File: src/rtl/spi_bus_arbiter_pkg.sv
// Shared types and helpers for the SPI bus arbiter (spi_bus_arbiter + rr_pick).
// Optional watchdog in the top is enabled by defining SPI_ARB_WDOG_EN.
package spi_arb_pkg;

  typedef enum logic [1:0] {
    ST_IDLE = 2'd0,
    ST_OWN  = 2'd1,
    ST_XFER = 2'd2,
    ST_GAP  = 2'd3
  } arb_state_e;

  localparam int DEF_GAP_CYC     = 4;
  localparam int DEF_TIMEOUT_CYC = 1024;

  // Index width for n entries, never below 1 bit.
  function automatic int idx_w(input int n);
    return (n > 2) ? $clog2(n) : 1;
  endfunction

endpackage

File: src/rtl/spi_bus_arbiter_rr_pick.sv
// Combinational round-robin picker: first requester after ptr (with wrap) wins.
import spi_arb_pkg::*;

module rr_pick #(
  parameter int N_REQ = 3,
  parameter int IW    = 2
) (
  input  logic [N_REQ-1:0] req,
  input  logic [IW-1:0]    ptr,
  output logic [N_REQ-1:0] gnt,
  output logic [IW-1:0]    idx,
  output logic             any
);

  logic found;
  int   j;

  always_comb begin
    gnt   = '0;
    idx   = '0;
    found = 1'b0;
    j     = 0;
    any   = |req;
    for (int i = 1; i <= N_REQ; i++) begin
      j = int'(ptr) + i;
      if (j >= N_REQ) j = j - N_REQ;
      if (!found && req[j]) begin
        found  = 1'b1;
        gnt[j] = 1'b1;
        idx    = IW'(j);
      end
    end
  end

endmodule

File: src/rtl/spi_bus_arbiter.sv
// Lock-based owner arbiter in front of a single SPI byte engine, one byte in flight.
// Define SPI_ARB_WDOG_EN to add the OWN-state watchdog that forces release.
import spi_arb_pkg::*;

module spi_bus_arbiter #(
  parameter int N_REQ       = 3,
  parameter int GAP_CYC     = DEF_GAP_CYC,
  parameter int TIMEOUT_CYC = DEF_TIMEOUT_CYC
) (
  input  logic               clk,
  input  logic               rst_n,
  input  logic [N_REQ-1:0]   req_lock,
  input  logic [N_REQ-1:0]   req_trans,
  input  logic [8*N_REQ-1:0] req_tx,
  output logic [N_REQ-1:0]   grant,
  output logic [N_REQ-1:0]   gnt_done,
  output logic [7:0]         rx_dout,
  output logic               busy,
  output logic               trans_req,
  output logic [7:0]         tx_dout,
  input  logic [7:0]         rx_din,
  input  logic               trans_done,
  output logic               wdog_err
);

  localparam int IW       = idx_w(N_REQ);
  localparam int GW       = idx_w(GAP_CYC);
  localparam int GAP_LOAD = (GAP_CYC > 0) ? GAP_CYC - 1 : 0;

  arb_state_e                 state_q, state_d;
  logic [N_REQ-1:0]           grant_q, grant_d;
  logic [IW-1:0]              own_q, own_d;
  logic [IW-1:0]              ptr_q, ptr_d;
  logic                       treq_q, treq_d;
  logic [7:0]                 tx_q, tx_d;
  logic [GW-1:0]              gap_q, gap_d;
  logic [N_REQ-1:0][7:0]      tx_lane;
  logic [N_REQ-1:0]           pick_gnt;
  logic [IW-1:0]              pick_idx;
  logic                       pick_any;
  logic                       lock_own, trans_own;

  assign tx_lane   = req_tx;
  assign lock_own  = req_lock[own_q];
  assign trans_own = req_trans[own_q];

  rr_pick #(.N_REQ(N_REQ), .IW(IW)) u_pick (
    .req (req_lock),
    .ptr (ptr_q),
    .gnt (pick_gnt),
    .idx (pick_idx),
    .any (pick_any)
  );

`ifdef SPI_ARB_WDOG_EN
  localparam int TW = idx_w(TIMEOUT_CYC);
  logic [TW-1:0] wd_q, wd_d;
  logic          wd_hit;
  assign wd_hit = (wd_q == TW'(TIMEOUT_CYC - 1));

  always_ff @(posedge clk or negedge rst_n) begin
    if (!rst_n) wd_q <= '0;
    else        wd_q <= wd_d;
  end
`endif

  always_ff @(posedge clk or negedge rst_n) begin
    if (!rst_n) begin
      state_q <= ST_IDLE;
      grant_q <= '0;
      own_q   <= '0;
      ptr_q   <= IW'(N_REQ - 1);
      treq_q  <= 1'b0;
      tx_q    <= '0;
      gap_q   <= '0;
    end else begin
      state_q <= state_d;
      grant_q <= grant_d;
      own_q   <= own_d;
      ptr_q   <= ptr_d;
      treq_q  <= treq_d;
      tx_q    <= tx_d;
      gap_q   <= gap_d;
    end
  end

  always_comb begin
    state_d  = state_q;
    grant_d  = grant_q;
    own_d    = own_q;
    ptr_d    = ptr_q;
    treq_d   = 1'b0;
    tx_d     = tx_q;
    gap_d    = gap_q;
    wdog_err = 1'b0;
`ifdef SPI_ARB_WDOG_EN
    wd_d     = '0;
`endif
    unique case (state_q)
      ST_IDLE: begin
        if (pick_any) begin
          grant_d = pick_gnt;
          own_d   = pick_idx;
          ptr_d   = pick_idx;
          state_d = ST_OWN;
        end
      end
      ST_OWN: begin
        // A strobe wins over a simultaneous unlock; release then waits for trans_done.
        if (trans_own) begin
          treq_d  = 1'b1;
          tx_d    = tx_lane[own_q];
          state_d = ST_XFER;
        end else if (!lock_own) begin
          grant_d = '0;
          if (GAP_CYC == 0) state_d = ST_IDLE;
          else begin
            state_d = ST_GAP;
            gap_d   = GW'(GAP_LOAD);
          end
`ifdef SPI_ARB_WDOG_EN
        end else if (wd_hit) begin
          wdog_err = 1'b1;
          grant_d  = '0;
          if (GAP_CYC == 0) state_d = ST_IDLE;
          else begin
            state_d = ST_GAP;
            gap_d   = GW'(GAP_LOAD);
          end
        end else begin
          wd_d = wd_q + 1'b1;
`endif
        end
      end
      ST_XFER: begin
        if (trans_done) begin
          if (lock_own) state_d = ST_OWN;
          else begin
            grant_d = '0;
            if (GAP_CYC == 0) state_d = ST_IDLE;
            else begin
              state_d = ST_GAP;
              gap_d   = GW'(GAP_LOAD);
            end
          end
        end
      end
      ST_GAP: begin
        if (gap_q == '0) state_d = ST_IDLE;
        else             gap_d   = gap_q - 1'b1;
      end
      default: state_d = ST_IDLE;
    endcase
  end

  assign grant     = grant_q;
  assign trans_req = treq_q;
  assign tx_dout   = tx_q;
  assign busy      = (state_q != ST_IDLE);
  assign rx_dout   = rx_din;
  assign gnt_done  = (state_q == ST_XFER && trans_done) ? grant_q : '0;

endmodule
File: config.mk
export PLATFORM = asap7
export DESIGN_NAME = spi_bus_arbiter
export DESIGN_NICKNAME = d
export VERILOG_FILES = /design/src/rtl/spi_bus_arbiter_pkg.sv /design/src/rtl/spi_bus_arbiter_rr_pick.sv /design/src/rtl/spi_bus_arbiter.sv
export SDC_FILE = /design/constraint.sdc
export NUM_CORES = 1
export LEC_CHECK = 0
export ABC_AREA = 1
export BUFFER_PORTS_ARGS = -buffer_cell BUFx3_ASAP7_75t_R
export CAP_MARGIN = 20
export CORE_ASPECT_RATIO = 0.75
export CORE_MARGIN = 2
export CORE_UTILIZATION = 35
export CORNER = TC
export CTS_CLUSTER_SIZE = 14
export DETAILED_ROUTE_END_ITERATION = 7
export GPL_TIMING_DRIVEN = 0
export PLACE_DENSITY = 0.7
export RECOVER_POWER = 25
export SYNTH_ARGS = -nofsm -noshare
export SYNTH_HDL_FRONTEND = slang
export SYNTH_SLANG_ARGS = --single-unit
export TNS_END_PERCENT = 20
File: constraint.sdc
# times in ps, capacitances in fF
create_clock -name clk -period 430 [get_ports clk]
set_clock_uncertainty 5 [all_clocks]
set_input_delay 0 -clock clk [delete_from_list [all_inputs] [get_ports clk]]
set_output_delay 0 -clock clk [all_outputs]
set_load 2 [all_outputs]
==> reports/metrics.cfg, run 1 <==
[yosys]
netlist_instances=181
ys_types=27
yosys_warnings=1
synth_area_leaders=DFFASRHQNx1 32%, OAI21x1 8.4%, AND2x2 7.1%
synth_top_area_cell=DFFASRHQNx1
synth_top_area_frac=0.323
synthArstFlopShare=1.00
avgSynthCellArea_um2=0.123
yosys-top-cells-count=27 x INVx1, 19 x DFFASRHQNx1, 18 x AND2x2
synth-main-ff-cell=DFFASRHQNx1
synth_most_common_cell=INVx1
synthesis.area_um2=22.3
seq_area_frac_synth=0.323
synth-seq-cells=19

[global_routing]
grt_start_max_net_pins=20
grt_pass1_wl_um=899
overflow=0
grt_util_all_layers=0.0479
grt_pass1_vias=1850

[detailed_routing]
drc_errors=0
wl_m3_um=262
drt_iter0_markers=35
drt_wl_total_um=565
num_vias=1875
wire_per_inst_um=1.66
drt-pass1-iter-count=3
vias_per_cell=5.50
wl_m2_um=193
route.m4.wl_um=53
ant_nets=0

[final_layout]
finish.utilization=0.519
syn_to_final_growth_pct=43.2
fin_nets=333
num_antenna_cells=0
n_fill_cell=347
drive_gt1_frac=0.502
layoutNonFillerInstCount=341

[place]
post-dp-hpwl_um=465
placed_cells=305
gp_congestion=0.560
placement.io_buffers=56

[run]
drv_cap=0

[clock_network]
clk_path_buf_depth=2
ctsRootBufferMaster=BUFx2
cts-buffers-inserted=3
cts_hold_buf=27
cts_tree=built
ctsResizeCount=0
clock_sinks=19
clk_pin_slew_ps=32
cts-htree-levels=1
insertion_delay_ps=46
cts_setup_buffers=0

[worst_setup_path]
cp.buffers_inverters=2
worstSetupEndpointType=flop
cp_slowest_cell=DFFASRHQNx1
crit_path_start_kind=flop
path_delay_family=flip-flops
crit_fanout=5
max_stage_delay_ps=85
crit_arrival_ps=305
path_cells=INVx1 -> NOR2x2 -> NAND2x1 -> INVx1 -> NOR2x1 -> OAI21x1 -> AO21x1 -> OAI21x1
cp.required_ps=456
worstSetupPathType=flop to flop

[pwr]
power_leakage_nw=24.3
total_power_mw=0.426
ir_worst_vdd_mv=3.43
power_density_nw_per_um2=13300

[sta]
setup_violations=0
final-hold-violation-count=0
max_freq_mhz=3580
slew_violations=0
hold_ws_ps=2.94
tns_ps=0
finalCritPeriodShare=0.649
fin_crit_ps=279
tightest_slew_ps=93.8
grt_setup_unrepaired=false
slew_headroom=0.707

[hold_path]
hold_path.class=primary input to flop

[die]
initial_core_util=0.362
io_pins=66
rows=25
core-area_um2=61.6
die_x_um=13.2
die_y_um=10.9
dieArea_um2=144

[status]
status=completed

-- stage by stage --
step	setup slack, ps	cell area (um^2)
after floorplan	165	23.1
after global routing	137	31.9
after detailed placement	149	29.5
final	151	31.9
after CTS	150	31.7
after global placement	151	29.5
-- area by class of cell --
class	instances	area (um^2)	share of cell area
well taps	50	1.46	0.0456
plain buffers	14	1.44	0.0452
multi-input cells	115	12.0	0.377
inverters	31	1.53	0.0479
repair buffers	88	7.10	0.222
tie cells	20	0.875	0.0274
flip-flops and latches	19	7.20	0.225
clock buffers	4	0.292	0.00913
-- worst paths after layout --
kind	cells after the start	start	slack, ps	endpoint
max reg2reg	8	state_q[0]	151	state_q[1]
min in group asynchronous	5	rst_n	15	tx_dout[5]
max in group asynchronous	5	rst_n	348	ptr_q[1]
max	8	state_q[0]	151	state_q[1]
min	4	req_tx[11]	3	tx_dout[3]
min reg2reg	3	grant[2]	61	grant[2]
-- logic make-up after synthesis --
family / synth area share
AND/OR/NAND/NOR: 0.289
AO/OA/AOI/OAI: 0.243
buffers and inverters: 0.133
flip-flops: 0.323
other: 0.00392
XOR/XNOR: 0.00784
-- worst reg2reg max path, stage by stage, from the launching register on --
cell and delay, ps:
DFFASRHQNx1 85, INVx1 34, NOR2x2 24, NAND2x1 16
INVx1 15, NOR2x1 22, OAI21x1 20, AO21x1 31
OAI21x1 15
-- registers in the layout, summed over array words and instances, names as in the netlist --
register,cells
tx_dout,8
grant,3
gap_q,2
own_q,2
state_q,2
ptr_q,1
trans_req,1
-- routing by layer --
layer  up-vias  GRT usage  part of all wire
M3         120     0.0942              0.46
M2         935     0.0934              0.34
M1         769          -                 -
M4          51     0.0206             0.094
M7           -          0                 0
M6           0          0                 0
M5           0     0.0260             0.097
-- power breakdown --
group | leakage (nW) | internal (mW) | total (mW) | switching, mW
registers | 3.13 | 0.0808 | 0.0956 | 0.0148
clock network | 0.273 | 0.00951 | 0.0253 | 0.0158
logic | 20.9 | 0.142 | 0.305 | 0.163
total | 24.3 | 0.232 | 0.426 | 0.194
-- layout by cell type, fill, tap and decap left out, types with 2 or more instances in the layout --
master	instances
OA21x2	2
DFFASRHQNx1	19
INVx2	2
AO21x2	8
NOR3x1	2
AOI21x1	3
NAND3x1	2
AO22x1	8
TIEHIx1	19
NAND2x1	15
AND3x1	3
NOR2x2	4
AND2x2	18
NOR2x1	11
BUFx2	56
BUFx3	47
BUFx12f	2
OR3x1	2
AND5x1	3
OAI21x1	16
AO21x1	13
NAND2x2	4
INVx1	27
No activity file was read; power rests on OpenSTA's default activity.
==> run 2: changes to the inputs <==
--- a/config.mk
+++ b/config.mk
@@ -15,7 +15,7 @@
 export CTS_CLUSTER_SIZE = 14
 export DETAILED_ROUTE_END_ITERATION = 7
 export GPL_TIMING_DRIVEN = 0
-export PLACE_DENSITY = 0.7
+export PLACE_DENSITY = 0.72
 export RECOVER_POWER = 25
 export SYNTH_ARGS = -nofsm -noshare
 export SYNTH_HDL_FRONTEND = slang
==> constraint.sdc (replaced) <==
# times in ps, capacitances in fF
create_clock -name clk -period 230 [get_ports clk]
set_clock_uncertainty 5 [all_clocks]
set_input_delay 0 -clock clk [delete_from_list [all_inputs] [get_ports clk]]
set_output_delay 0 -clock clk [all_outputs]
set_load 2 [all_outputs]
==> reports/metrics.cfg, run 2 (same netlist as run 1, synthesis figures left out) <==
[pwr]
power_leakage_nw=25.0
power_density_nw_per_um2=25300
ir_worst_vdd_mv=5.55

[sta]
fin_crit_ps=262
slew_violations=0
finalCritPeriodShare=1.14
max_freq_mhz=3810
setup_violations=18
slew_headroom=0.731
final-hold-violation-count=0
hold_ws_ps=1.96
fin_ws_ps=-32.3
tns_ps=-452
tightest_slew_ps=86.1
grt_setup_unrepaired=true

[die]
die_y_um=10.9
dieArea_um2=144
rows=25
die_x_um=13.2
io_pins=66
initial_core_util=0.362
core-area_um2=61.6

[detailed_routing]
wire_per_inst_um=1.61
drt_iter0_markers=29
num_vias=1880
drc_errors=0
vias_per_cell=5.55
drt-pass1-iter-count=4
ant_nets=0
drt_wl_total_um=546

[clock_network]
cts_tree=built
clk_path_buf_depth=2
clock_sinks=19
clk_pin_slew_ps=33
insertion_delay_ps=46
ctsRootBufferMaster=BUFx2
cts-buffers-inserted=3
cts-htree-levels=1

[final_layout]
drive_gt1_frac=0.522
num_antenna_cells=0
n_fill_cell=352
layoutNonFillerInstCount=339
regArea_um2=7.20
multiInputGateArea_um2=12.6
fin_nets=331
final_common_cell=BUFx3
syn_to_final_growth_pct=45.2
largest_reg_flops=8
layout_common_cells=53 x BUFx3, 46 x BUFx2, 25 x INVx1

[global_routing]
overflow=0
grt_start_max_net_pins=20
grt_pass1_wl_um=894
grt_pass1_vias=1862
grt_util_all_layers=0.0468

[place]
post-dp-hpwl_um=461
gp_congestion=0.546
placed_cells=305
placement.io_buffers=56
dp_slack_ps=-36.5

[worst_setup_path]
crit_arrival_ps=290
cp.required_ps=257
crit_fanout=10
crit_path_start_kind=flop
worstSetupEndpointType=flop
worstSetupPathType=flop to flop

[status]
violations=setup timing
status=complete, but fails checks

[run]
drv_cap=0

[hold_path]
hold_path.class=primary input to flop

==> run 2: cell types whose count changed in the layout (fill, tap and decap cells not counted), sizes merged <==
cell and change:
BUF -3, NAND2 +1
==> run 2: worst paths after layout <==
check | startpoint | to | slack [ps] | cells past startpoint
hold reg to reg | grant[0] | grant[0] | 63 | 3
max in group asynchronous | rst_n | ptr_q[1] | 156 | 5
min in group asynchronous | rst_n | grant[1] | 14 | 5
hold / removal | req_tx[12] | tx_dout[4] | 2 | 4
setup / recovery | own_q[0] | grant[1] | -32 | 9
setup reg to reg | own_q[0] | grant[1] | -32 | 9
==> run 2: final cells by class <==
class,instances,share of cell area
plain buffers,13,0.0414
multi-input cells,116,0.387
repair buffers,86,0.220
flip-flops and latches,19,0.222
tie cells,20,0.0270
inverters,31,0.0482
well taps,50,0.0450
clock buffers,4,0.00900
==> run 2: repair_timing <==
item | 4_1_cts | 5_1_grt
endpoints found under the hold margin | 34 | 0
gates cloned | 1 | 0
gates resized for setup | 4 | 1
pin swaps | 11 | 7
hold buffers | 23 | 0
setup buffers | 7 | 0
endpoints found under the setup margin | 22 | 19
==> run 2: layer usage <==
metal,up-vias,track usage,wire length [um]
M1,765,-,-
M2,946,0.0959,193
M3,116,0.0917,255
M4,53,0.0125,45
M5,0,0.0282,51
M6,0,0,0
M7,-,0,0
==> run 2: critical path: stages, from the launching register on <==
cell	delay [ps]
DFFASRHQNx1	64
BUFx12	29
INVx8	13
BUFx12f	21
OR3x1	30
OAI21x1	17
NOR2x2	20
NOR2x2	17
OAI21x1	15
NAND2x2	12
==> run 2: where the power goes <==
part | internal [mW] | total, mW | switching (mW)
Clock | 0.0178 | 0.0477 | 0.0299
Combinational | 0.275 | 0.599 | 0.324
Sequential | 0.151 | 0.174 | 0.0227
Total | 0.444 | 0.820 | 0.376
==> run 2: per-stage QoR <==
step / util / total power, mW / instance area, um^2
6_report: 0.526 / 0.820 / 32.4
4_1_cts: 0.526 / 0.826 / 32.4
3_3_place_gp: 0.479 / 0.726 / 29.5
5_1_grt: 0.526 / 0.859 / 32.4
2_1_floorplan: - / 0.631 / 23.2
3_5_place_dp: 0.479 / 0.732 / 29.5
==> run 3: changes to the inputs <==
--- a/config.mk
+++ b/config.mk
@@ -17,6 +17,7 @@
 export GPL_TIMING_DRIVEN = 0
 export PLACE_DENSITY = 0.72
 export RECOVER_POWER = 25
+export REMOVE_ABC_BUFFERS = 1
 export SYNTH_ARGS = -nofsm -noshare
 export SYNTH_HDL_FRONTEND = slang
 export SYNTH_SLANG_ARGS = --single-unit
==> reports/metrics.cfg, run 3 (same netlist as run 1, synthesis figures left out) <==
[die]
io_pins=66
initial_core_util=0.362
rows=25
die_y_um=10.9
die_x_um=13.2
core-area_um2=61.6
dieArea_um2=144

[detailed_routing]
wl_m2_um=194
drt-pass1-iter-count=2
wire_per_inst_um=1.75
vias_per_cell=5.61
route.m4.wl_um=59
drt_wl_total_um=587
wl_m3_um=275
drc_errors=0
drt_iter0_markers=26
num_vias=1881
ant_nets=0

[hold_path]
hold_end=state_q[1]
min-delay-start=trans_done
hold_path.class=primary input to flop
worstHoldPathCells=6

[final_layout]
layoutNonFillerInstCount=335
drive_gt1_frac=0.509
fin_nets=327
syn_to_final_growth_pct=43.3
layout_common_cells=60 x BUFx3, 34 x BUFx2, 26 x INVx1
num_antenna_cells=0
largest_reg_flops=8
finish.utilization=0.519
final_common_cell=BUFx3

[sta]
hold_ws_ps=-0.204
fin_ws_ps=-33.6
tightest_slew_ps=85.2
slew_headroom=0.734
setup_violations=18
max_freq_mhz=3790
slew_violations=0
finalCritPeriodShare=1.15
tns_ps=-447
fin_crit_ps=264
grt_setup_unrepaired=true
final-hold-violation-count=1

[clock_network]
clock_sinks=19
cts-htree-levels=1
ctsRootBufferMaster=BUFx2
clk_pin_slew_ps=33
insertion_delay_ps=46
clk_path_buf_depth=2
cts-buffers-inserted=3
cts_tree=built

[place]
post-dp-hpwl_um=399
gp_congestion=0.536
placed_cells=283
placement.io_buffers=48

[worst_setup_path]
crit_arrival_ps=288
rr_worst_depth=9
worstReg2RegEnd=ptr_q[1]
crit_path_start_kind=flop
cp.required_ps=254
r2r_start=own_q[0]
crit_fanout=6
worstSetupPathType=flop to flop
ff2ff_setup_slack_ps=-34
worstSetupEndpointType=flop

[global_routing]
gr-usage-m4=0.0211
overflow=0
grt_util_all_layers=0.0490
grt_pass1_wl_um=926
busiest_layer=M3
grt_util_m3=0.101
grt_start_max_net_pins=20
m2_usage=0.0914
grt_pass1_vias=1918

[pwr]
power_leakage_nw=24.7
power_density_nw_per_um2=25900
ir_worst_vdd_mv=5.69

[run]
drv_cap=0

[status]
violations=hold timing, setup timing
status=complete, but fails checks

run 3: worst max-delay path by stage:
stage | cells after the start | end | startpoint
after floorplan | 8 | grant[2] | own_q[0]
after global placement | 7 | grant[0] | own_q[0]
after detailed placement | 7 | grant[0] | own_q[0]
after CTS | 9 | ptr_q[1] | own_q[0]
after global routing | 9 | ptr_q[1] | own_q[0]
final | 9 | ptr_q[1] | own_q[0]
run 3: final cells by class:
cell class                 count  area (um^2)
fill                         330         29.6
timing repair buffer          94         8.02
timing repair inverter         1       0.0875
sequential                    19         7.20
multi-input combinational    116         12.5
tap                           50         1.46
clock buffer                   4        0.292
tie                           20        0.875
inverter                      31         1.55
run 3: repair_timing:
action / in CTS / in global routing
setup buffers: 16 / 1
gates cloned: 2 / 0
pin swaps: 17 / 13
hold buffers: 25 / 4
endpoints found under the hold margin: 41 / 3
setup endpoints to repair: 22 / 19
gates resized for setup: 7 / 1
run 3: power breakdown:
part	internal [mW]	total [mW]	switching, mW
logic	0.278	0.606	0.328
clock network	0.0178	0.0479	0.0302
registers	0.151	0.173	0.0223
run 3: worst max-delay path: stages (launching register included):
cell and delay, ps:
DFFASRHQNx1 70, BUFx6f 30, XOR2x1 31, INVx1 14
NAND2x1 10, NAND2x1 19, NAND2x2 15, OAI21x1 16
OAI21x1 20, NAND2x1 16
run 3: routing by layer:
metal,vias up,share of wire
M7,-,0
M6,0,0
M5,4,0.095
M4,53,0.10
M3,117,0.47
M2,950,0.33
M1,757,-
run 3: stage by stage:
stage / hold WS (ps) / setup WS [ps] / cell area (um^2) / total power [mW]
after floorplan: -31.7 / -78.1 / 21.7 / 0.596
final: -0.204 / -33.6 / 32.0 / 0.827
after global placement: -4.93 / -110 / 27.3 / 0.687
after global routing: 0.0159 / -42.3 / 32.0 / 0.867
after CTS: 0.0773 / -32.7 / 31.6 / 0.826
after detailed placement: -4.93 / -112 / 27.3 / 0.694
